### config.mk
export PLATFORM = ihp-sg13g2
export DESIGN_NAME = dmem_arbiter
export DESIGN_NICKNAME = d
export VERILOG_FILES = /design/src/rtl/dmem_arbiter.sv
export SDC_FILE = /design/constraint.sdc
export NUM_CORES = 1
export LEC_CHECK = 0
export ABC_CLOCK_PERIOD_IN_PS = 2200
export BUFFER_PORTS_ARGS = -buffer_cell sg13g2_buf_2
export CORE_ASPECT_RATIO = 1.4
export CORE_MARGIN = 24
export CORE_UTILIZATION = 51
export CTS_CLUSTER_DIAMETER = 50
export DETAILED_ROUTE_END_ITERATION = 8
export PLACE_DENSITY = 0.88
export SLEW_MARGIN = 20
export SYNTH_ARGS = -nofsm -noshare
export SYNTH_HDL_FRONTEND = slang
export SYNTH_SLANG_ARGS = --single-unit
### constraint.sdc
create_clock -name clk -period 2.2 [get_ports clk]
set_clock_uncertainty 0.1 [all_clocks]
set_input_delay 0.22 -clock clk [delete_from_list [all_inputs] [get_ports clk]]
set_output_delay 0.22 -clock clk [all_outputs]
set_load 0.03 [all_outputs]
### src/rtl/dmem_arbiter.sv
// rtl/dmem_arbiter.sv - two-port round-robin arbiter sharing the single data memory port
module dmem_arbiter #(
    parameter int DATA_WIDTH = 32,
    parameter bit FIXED_PRIO = 1'b0
) (
    input  logic                  clk,
    input  logic                  rst_n,
    input  logic                  r0_req,
    input  logic                  r0_we,
    input  logic [DATA_WIDTH-1:0] r0_addr,
    input  logic [2:0]            r0_ctrl,
    input  logic [DATA_WIDTH-1:0] r0_wdata,
    output logic                  r0_gnt,
    output logic                  r0_rvalid,
    output logic [DATA_WIDTH-1:0] r0_rdata,
    output logic                  r0_err,
    input  logic                  r1_req,
    input  logic                  r1_we,
    input  logic [DATA_WIDTH-1:0] r1_addr,
    input  logic [2:0]            r1_ctrl,
    input  logic [DATA_WIDTH-1:0] r1_wdata,
    output logic                  r1_gnt,
    output logic                  r1_rvalid,
    output logic [DATA_WIDTH-1:0] r1_rdata,
    output logic                  r1_err,
    output logic [DATA_WIDTH-1:0] mem_a,
    output logic                  mem_we,
    output logic [2:0]            mem_ctrl,
    output logic [DATA_WIDTH-1:0] mem_wd,
    input  logic [DATA_WIDTH-1:0] mem_rd
);
    typedef enum logic [1:0] {
        IDLE   = 2'd0,
        ACCESS = 2'd1,
        RESP   = 2'd2
    } state_t;

    state_t                state_q, state_d;
    logic                  rr_q, rr_d;
    logic                  owner_q, owner_d;
    logic                  we_q, we_d;
    logic [DATA_WIDTH-1:0] addr_q, addr_d;
    logic [2:0]            ctrl_q, ctrl_d;
    logic [DATA_WIDTH-1:0] wdata_q, wdata_d;
    logic                  err_q, err_d;
    logic [DATA_WIDTH-1:0] rdata_q, rdata_d;

    logic                  any_req, both_req, win;
    logic                  gnt0, gnt1;
    logic                  sel_we, sel_err;
    logic [DATA_WIDTH-1:0] sel_addr, sel_wdata;
    logic [2:0]            sel_ctrl;

    // Pick the winning port and decode whether its access is misaligned or illegal
    always_comb begin
        both_req = r0_req & r1_req;
        any_req  = r0_req | r1_req;
        if (both_req) begin
            win = FIXED_PRIO ? 1'b0 : rr_q;
        end else begin
            win = r1_req;
        end
        sel_we    = win ? r1_we    : r0_we;
        sel_addr  = win ? r1_addr  : r0_addr;
        sel_ctrl  = win ? r1_ctrl  : r0_ctrl;
        sel_wdata = win ? r1_wdata : r0_wdata;
        case (sel_ctrl[1:0])
            2'b00:   sel_err = 1'b0;
            2'b01:   sel_err = sel_addr[0];
            2'b10:   sel_err = |sel_addr[1:0];
            default: sel_err = 1'b1;
        endcase
    end

    // Next state: grant and latch in IDLE/RESP, run the memory cycle in ACCESS
    always_comb begin
        state_d = state_q;
        rr_d    = rr_q;
        owner_d = owner_q;
        we_d    = we_q;
        addr_d  = addr_q;
        ctrl_d  = ctrl_q;
        wdata_d = wdata_q;
        err_d   = err_q;
        rdata_d = rdata_q;
        gnt0    = 1'b0;
        gnt1    = 1'b0;
        case (state_q)
            IDLE, RESP: begin
                if (any_req) begin
                    gnt0    = ~win;
                    gnt1    = win;
                    owner_d = win;
                    we_d    = sel_we;
                    addr_d  = sel_addr;
                    ctrl_d  = sel_ctrl;
                    wdata_d = sel_wdata;
                    err_d   = sel_err;
                    state_d = ACCESS;
                    // the loser of a contested round is favoured next time
                    if (both_req && !FIXED_PRIO) begin
                        rr_d = ~win;
                    end
                end else begin
                    state_d = IDLE;
                end
            end
            ACCESS: begin
                rdata_d = (we_q | err_q) ? '0 : mem_rd;
                state_d = RESP;
            end
            default: state_d = IDLE;
        endcase
    end

    // State, round-robin pointer and latched request registers
    always_ff @(posedge clk or negedge rst_n) begin
        if (!rst_n) begin
            state_q <= IDLE;
            rr_q    <= 1'b0;
            owner_q <= 1'b0;
            we_q    <= 1'b0;
            addr_q  <= '0;
            ctrl_q  <= '0;
            wdata_q <= '0;
            err_q   <= 1'b0;
            rdata_q <= '0;
        end else begin
            state_q <= state_d;
            rr_q    <= rr_d;
            owner_q <= owner_d;
            we_q    <= we_d;
            addr_q  <= addr_d;
            ctrl_q  <= ctrl_d;
            wdata_q <= wdata_d;
            err_q   <= err_d;
            rdata_q <= rdata_d;
        end
    end

    // Grants are combinational but held low while reset is asserted
    assign r0_gnt    = gnt0 & rst_n;
    assign r1_gnt    = gnt1 & rst_n;
    assign r0_rvalid = (state_q == RESP) & ~owner_q;
    assign r1_rvalid = (state_q == RESP) & owner_q;
    assign r0_rdata  = r0_rvalid ? rdata_q : '0;
    assign r1_rdata  = r1_rvalid ? rdata_q : '0;
    assign r0_err    = r0_rvalid & err_q;
    assign r1_err    = r1_rvalid & err_q;
    // Memory sees the latched request; only ACCESS of a legal store writes
    assign mem_a     = addr_q;
    assign mem_ctrl  = ctrl_q;
    assign mem_wd    = wdata_q;
    assign mem_we    = (state_q == ACCESS) & we_q & ~err_q;
endmodule
After elaboration in Yosys (flattened, before gate mapping)
Cells that the tools add are included.
Widths: inputs -> output; s select.
{"block": "word_totals", "register_bits": 105, "in_bits": 172, "output_inout_bits": 138, "word_cells": 48}
{"block": "op_classes", "eq_ne": 4, "n_mux": 15, "bitwise": 14, "n_reduce_logical": 6}
{"cell": "$mux 32", "count": 5}
{"cell": "$and 1x1->1", "count": 9}
{"cell": "$mux 1", "count": 7}
{"cell": "$eq 2x1->1 const B", "count": 2}
{"cell": "$eq 2x2->1 const B", "count": 2}
{"cell": "$logic_not 2->1", "count": 2}
{"cell": "$pmux 2 s2", "count": 1}
{"cell": "$reduce_or 2->1", "count": 2}
{"cell": "$mux 3", "count": 1}
{"cell": "$not 1->1", "count": 3}
{"cell": "$pmux 1 s3", "count": 1}
{"cell": "$reduce_and 3->1", "count": 1}
{"cell": "$or 1x1->1", "count": 2}
{"cell": "$reduce_and 2->1", "count": 1}

Longest topological paths before layout
{"block": "depth", "ltp_word": 6, "ltp_mapped": 8}

Worst setup path before layout
No wires, ideal clock.
{"block": "synth_path", "kind": "input port to output port", "startpoint": "input port r1_req", "endpoint": "output port r0_gnt", "arrival_time_ps": 900, "slack_ps": 980, "cell_stages": 8, "n_path_buf": 4, "cell_sequence": "buf_8 -> nor2_1 -> or2_1 -> buf_2 -> inv_4 -> buf_8 -> buf_8 -> and3_1"}
{"block": "synth_between", "elab_chain_len": 6, "elab_cells_between_ends": 7, "cone_classes": "mux: 3; bitwise: 4"}
{"element": "start, declared", "line": "17", "source": "input logic r1_req,"}
{"element": "$and 1x1->1", "line": "56", "source": "both_req = r0_req & r1_req;"}
{"element": "$mux 1", "line": "58", "source": "if (both_req) begin"}
{"element": "$not 1->1", "line": "91", "source": "gnt0 = ~win;"}
{"element": "$mux 1 (*)", "line": "90", "source": "if (any_req) begin"}
{"element": "$mux 1 (*)", "line": "88", "source": "case (state_q)"}
{"element": "$and 1x1->1 (*)", "line": "142", "source": "assign r0_gnt = gnt0 & rst_n;"}
{"element": "end, declared", "line": "13", "source": "output logic r0_gnt,"}
Every way passes the cells marked *; elsewhere a longest branch is shown, timed or not.

Worst setup path in the final report
{"block": "layout_path", "startpoint": "register state_q[0]", "endpoint": "output port r1_rdata[26]"}
{"block": "layout_between", "elab_chain_len": 3}
{"element": "start, declared", "line": "38", "source": "state_t state_q, state_d;"}
{"element": "start signal, assigned", "line": "129", "source": "state_q <= state_d;"}
{"element": "$eq 2x2->1", "line": "145", "source": "assign r1_rvalid = (state_q == RESP) & owner_q;"}
{"element": "$and 1x1->1", "line": "145"}
{"element": "$mux 32", "line": "147", "source": "assign r1_rdata = r1_rvalid ? rdata_q : '0;"}
{"element": "end, declared", "line": "24", "source": "output logic [DATA_WIDTH-1:0] r1_rdata,"}
Every way passes these cells.

==> impl_metrics.csv <==
group,metric,value,unit
setup_path,crit_path_end_kind,"output pin",
logic_synthesis,synth_flop_cell,"sg13g2_dfrbpq_1",
grt,grt_overflow,0,
cts,clock_latency,0.30,ns
finish,antenna_cells,0,
setup_path,cp_num_buf_inv,4,
logic_synthesis,yosys_warnings,1,
floorplanning,fp.dieH,210.6,um
cts,buffers_inserted_during_post_cts_setup_optimization,0,
cts,tritoncts.num_buffers,17,
placed_design,port_buffers,309,
finish,area_delta_synth_final,37.91,%
routing,routedWlPerCell,33.25,um
placed_design,weighted_congestion_reported_at_the_end_of_routability_driven_placement,0.6292,
floorplanning,ios,310,
sta,slew_headroom,89.04,%
cts,clock_tree.root_cell,"sg13g2_buf_8",
min_path,hold_path.class,"primary input to register",
setup_path,worstSetupPathType,"register to output pin",
sta,layout_min_cycle_time,1.848,ns
sta,rsz0062_at_grt,"false",
logic_synthesis,synth_nets,614,
sta,worst_slew_pin_slew,0.2747,ns
setup_path,critical-path-max-stage-delay,0.22,ns
sta,setup_tns,0,ns
sta,max_clock_freq,541.0,MHz
logic_synthesis,seq_area_frac_synth,53.45,%
floorplanning,floorplan.core_area,18370,um2
power_and_ir_drop,leakagePower,0.4388,uW
run_status,violations,"max-fanout violations",
grt,groute.usage.overall,10.09,%
cts,cts_tree,"built",
routing,vias,4679,
setup_path,crit_path_start_kind,"register",
logic_synthesis,synth.ff_latch_count,105,
placed_design,hpwl,22630,um
routing,postRouteWirelength,27000,um
sta,finalSetupViolations,0,
routing,drt_drc_violations_left,0,
power_and_ir_drop,largest_vdd_supply_drop,8627,uV
routing,first_pass_iters,4,
sta,fin_worst_hold_slack,0.01769,ns
sta,final-max-slew-violation-count,0,
logic_synthesis,synthesis.area,9625,um2
grt,first_pass_grt_wire_length,37920,um
floorplanning,tapCellCount,0,
floorplanning,dieWidth,164.1,um
logic_synthesis,synthDistinctLibCells,30,
setup_path,worstPathArrival,1.53,ns
routing,vias_per_cell,5.762,
power_and_ir_drop,power.density_cell_area,498.6,nW/um2
grt,antenna_violations_before_repair,0,
logic_synthesis,synth.avg_cell_area,21.78,um2
setup_path,critical_path.top_delay_family,"buffers and inverters",
setup_path,required,1.88,ns
floorplanning,initial_utilization,52.41,%
sta,fin_crit_sh,84.01,%
cts,cts_num_sinks,105,
logic_synthesis,syn_inst,442,
flow_run,max-cap-violations,0,
cts,cts-root-to-sink-buffers,2,
cts,path_clk_slew,0.03,ns
setup_path,crit_path_cell_trace,"nor2b_1 -> and2_1 -> buf_2 -> buf_1 -> buf_1 -> and2_1 -> buf_2",
routing,first_iter_violations,323,
cts,cts_htree_levels,4,
sta,number_of_failing_hold_endpoints_at_the_final_stage,0,
sta,number_of_max_fanout_violations_in_the_final_report,1,
floorplanning,std_cell_rows,42,
grt,first_global_vias,4855,
finish,layout.nets,979,
setup_path,critical_path_peak_fanout,8,
run_status,outcome,"finished, violations left",
routing,final_antenna_net_count,0,
floorplanning,die-area,34550,um2
grt,maximum_number_of_pins_on_one_net_before_global_route_repair,17,
finish,drive_gt1_share,41.26,%
setup_path,critPathSlowestCell,"sg13g2_dfrbpq_1",
-- final cells by class --
| class | instances | area [um2] |
|---|---|---|
| timing repair buffer | 378 | 3407 |
| fill | 778 | 5091 |
| multi-input combinational | 268 | 3727 |
| clock buffer | 17 | 749.3 |
| sequential | 105 | 5144 |
| inverter | 37 | 208.7 |
| clock inverter | 7 | 38.10 |
-- registers in the layout, summed over array words and instances, names as in the netlist --
name and flops:
state_q 2, mem_ctrl 3, we_q 1, owner_q 1, rr_q 1, err_q 1, mem_a 32, rdata_q 32
mem_wd 32
-- report_power, final --
group | internal (uW) | switching [uW] | total, uW
clock network | 1100 | 532 | 1630
registers | 3230 | 200 | 3430
logic | 715 | 850 | 1560
-- cells in the mapped netlist (2+ instances only) --
cell type / instances / area share (%)
sg13g2_buf_8: 6 / 1.5
sg13g2_nand2b_1: 2 / 0.19
sg13g2_nand3_1: 2 / 0.19
sg13g2_inv_1: 35 / 2.0
sg13g2_a221oi_1: 2 / 0.30
sg13g2_a22oi_1: 32 / 3.6
sg13g2_and2_1: 68 / 6.4
sg13g2_nor2_1: 3 / 0.23
sg13g2_nor2b_1: 2 / 0.19
sg13g2_buf_1: 7 / 0.53
sg13g2_mux2_1: 132 / 25
sg13g2_buf_16: 5 / 2.4
sg13g2_or2_1: 3 / 0.28
sg13g2_nand4_1: 4 / 0.45
sg13g2_buf_2: 14 / 1.3
sg13g2_a21oi_1: 3 / 0.28
sg13g2_nand2_1: 4 / 0.30
sg13g2_and3_1: 2 / 0.26
sg13g2_dfrbpq_1: 105 / 53
-- per-layer routing --
layer / wire [um] / GRT usage, % / vias up
Metal5: 12 / 0 / -
Metal4: 721 / 0.2306 / 2
Metal3: 12520 / 16.07 / 128
Metal1: - / - / 2340
Metal2: 13750 / 24.91 / 2209
-- kinds of logic after synthesis --
family / share of synthesized area (%)
AO/OA/AOI/OAI: 4.418
XOR/XNOR: 0.1508
buffers and inverters: 7.843
flip-flops: 53.45
multiplexers: 24.89
AND/OR/NAND/NOR: 9.257
-- final timing paths --
path,endpoint,from,depth (start not counted),slack [ns]
worst min-delay path,rdata_q[14],mem_rd[14],3,0.02
worst min register to register,mem_wd[13],mem_wd[13],1,0.22
worst max-delay path,r1_rdata[26],state_q[0],7,0.35
worst max register to register,rdata_q[25],state_q[0],6,0.68
min in group asynchronous,owner_q,rst_n,1,0.05
max in group asynchronous,mem_wd[31],rst_n,4,1.24
-- what timing repair did --
item | in CTS | in global routing
endpoints found under the hold margin | 8 | 2
resized for setup | 0 | 0
hold buffers | 8 | 2
-- worst reg2reg max path, stage delays in order, from the launching register on --
cell             delay [ns]
sg13g2_dfrbpq_1        0.23
sg13g2_nand2b_1        0.20
sg13g2_nor3_2          0.27
sg13g2_buf_2           0.20
sg13g2_buf_1           0.19
sg13g2_a22oi_1         0.13
sg13g2_inv_1           0.07
-- cells in the final DEF (no fill, tap or decap), drive strengths merged --
cell type and n:
a21o 1, a21oi 3, a221oi 2, a22oi 32, and2 68, and3 2
buf 385, dfrbpq 105, dlygate4sd3 10, inv 44, mux2 132, nand2 4
nand2b 2, nand3 2, nand4 4, nor2 4, nor2b 3, nor3 2
nor4 1, o21ai 1, or2 3, or3 1, xnor2 1
-- through the flow --
stage	cell area (um2)	std cells	worst slack, ns	util [%]	power [uW]
finish	13270	812	0.3517	72.28	6619
detailed placement	12320	778	0.6709	67.10	4989
global route	13270	812	0.2003	72.28	6843
floorplan	9625	442	0.9803	-	4438
global placement	12320	778	0.7211	67.10	4926
CTS	13240	810	0.3464	72.10	6647
Note: power is estimated with default switching activity, not from simulation.
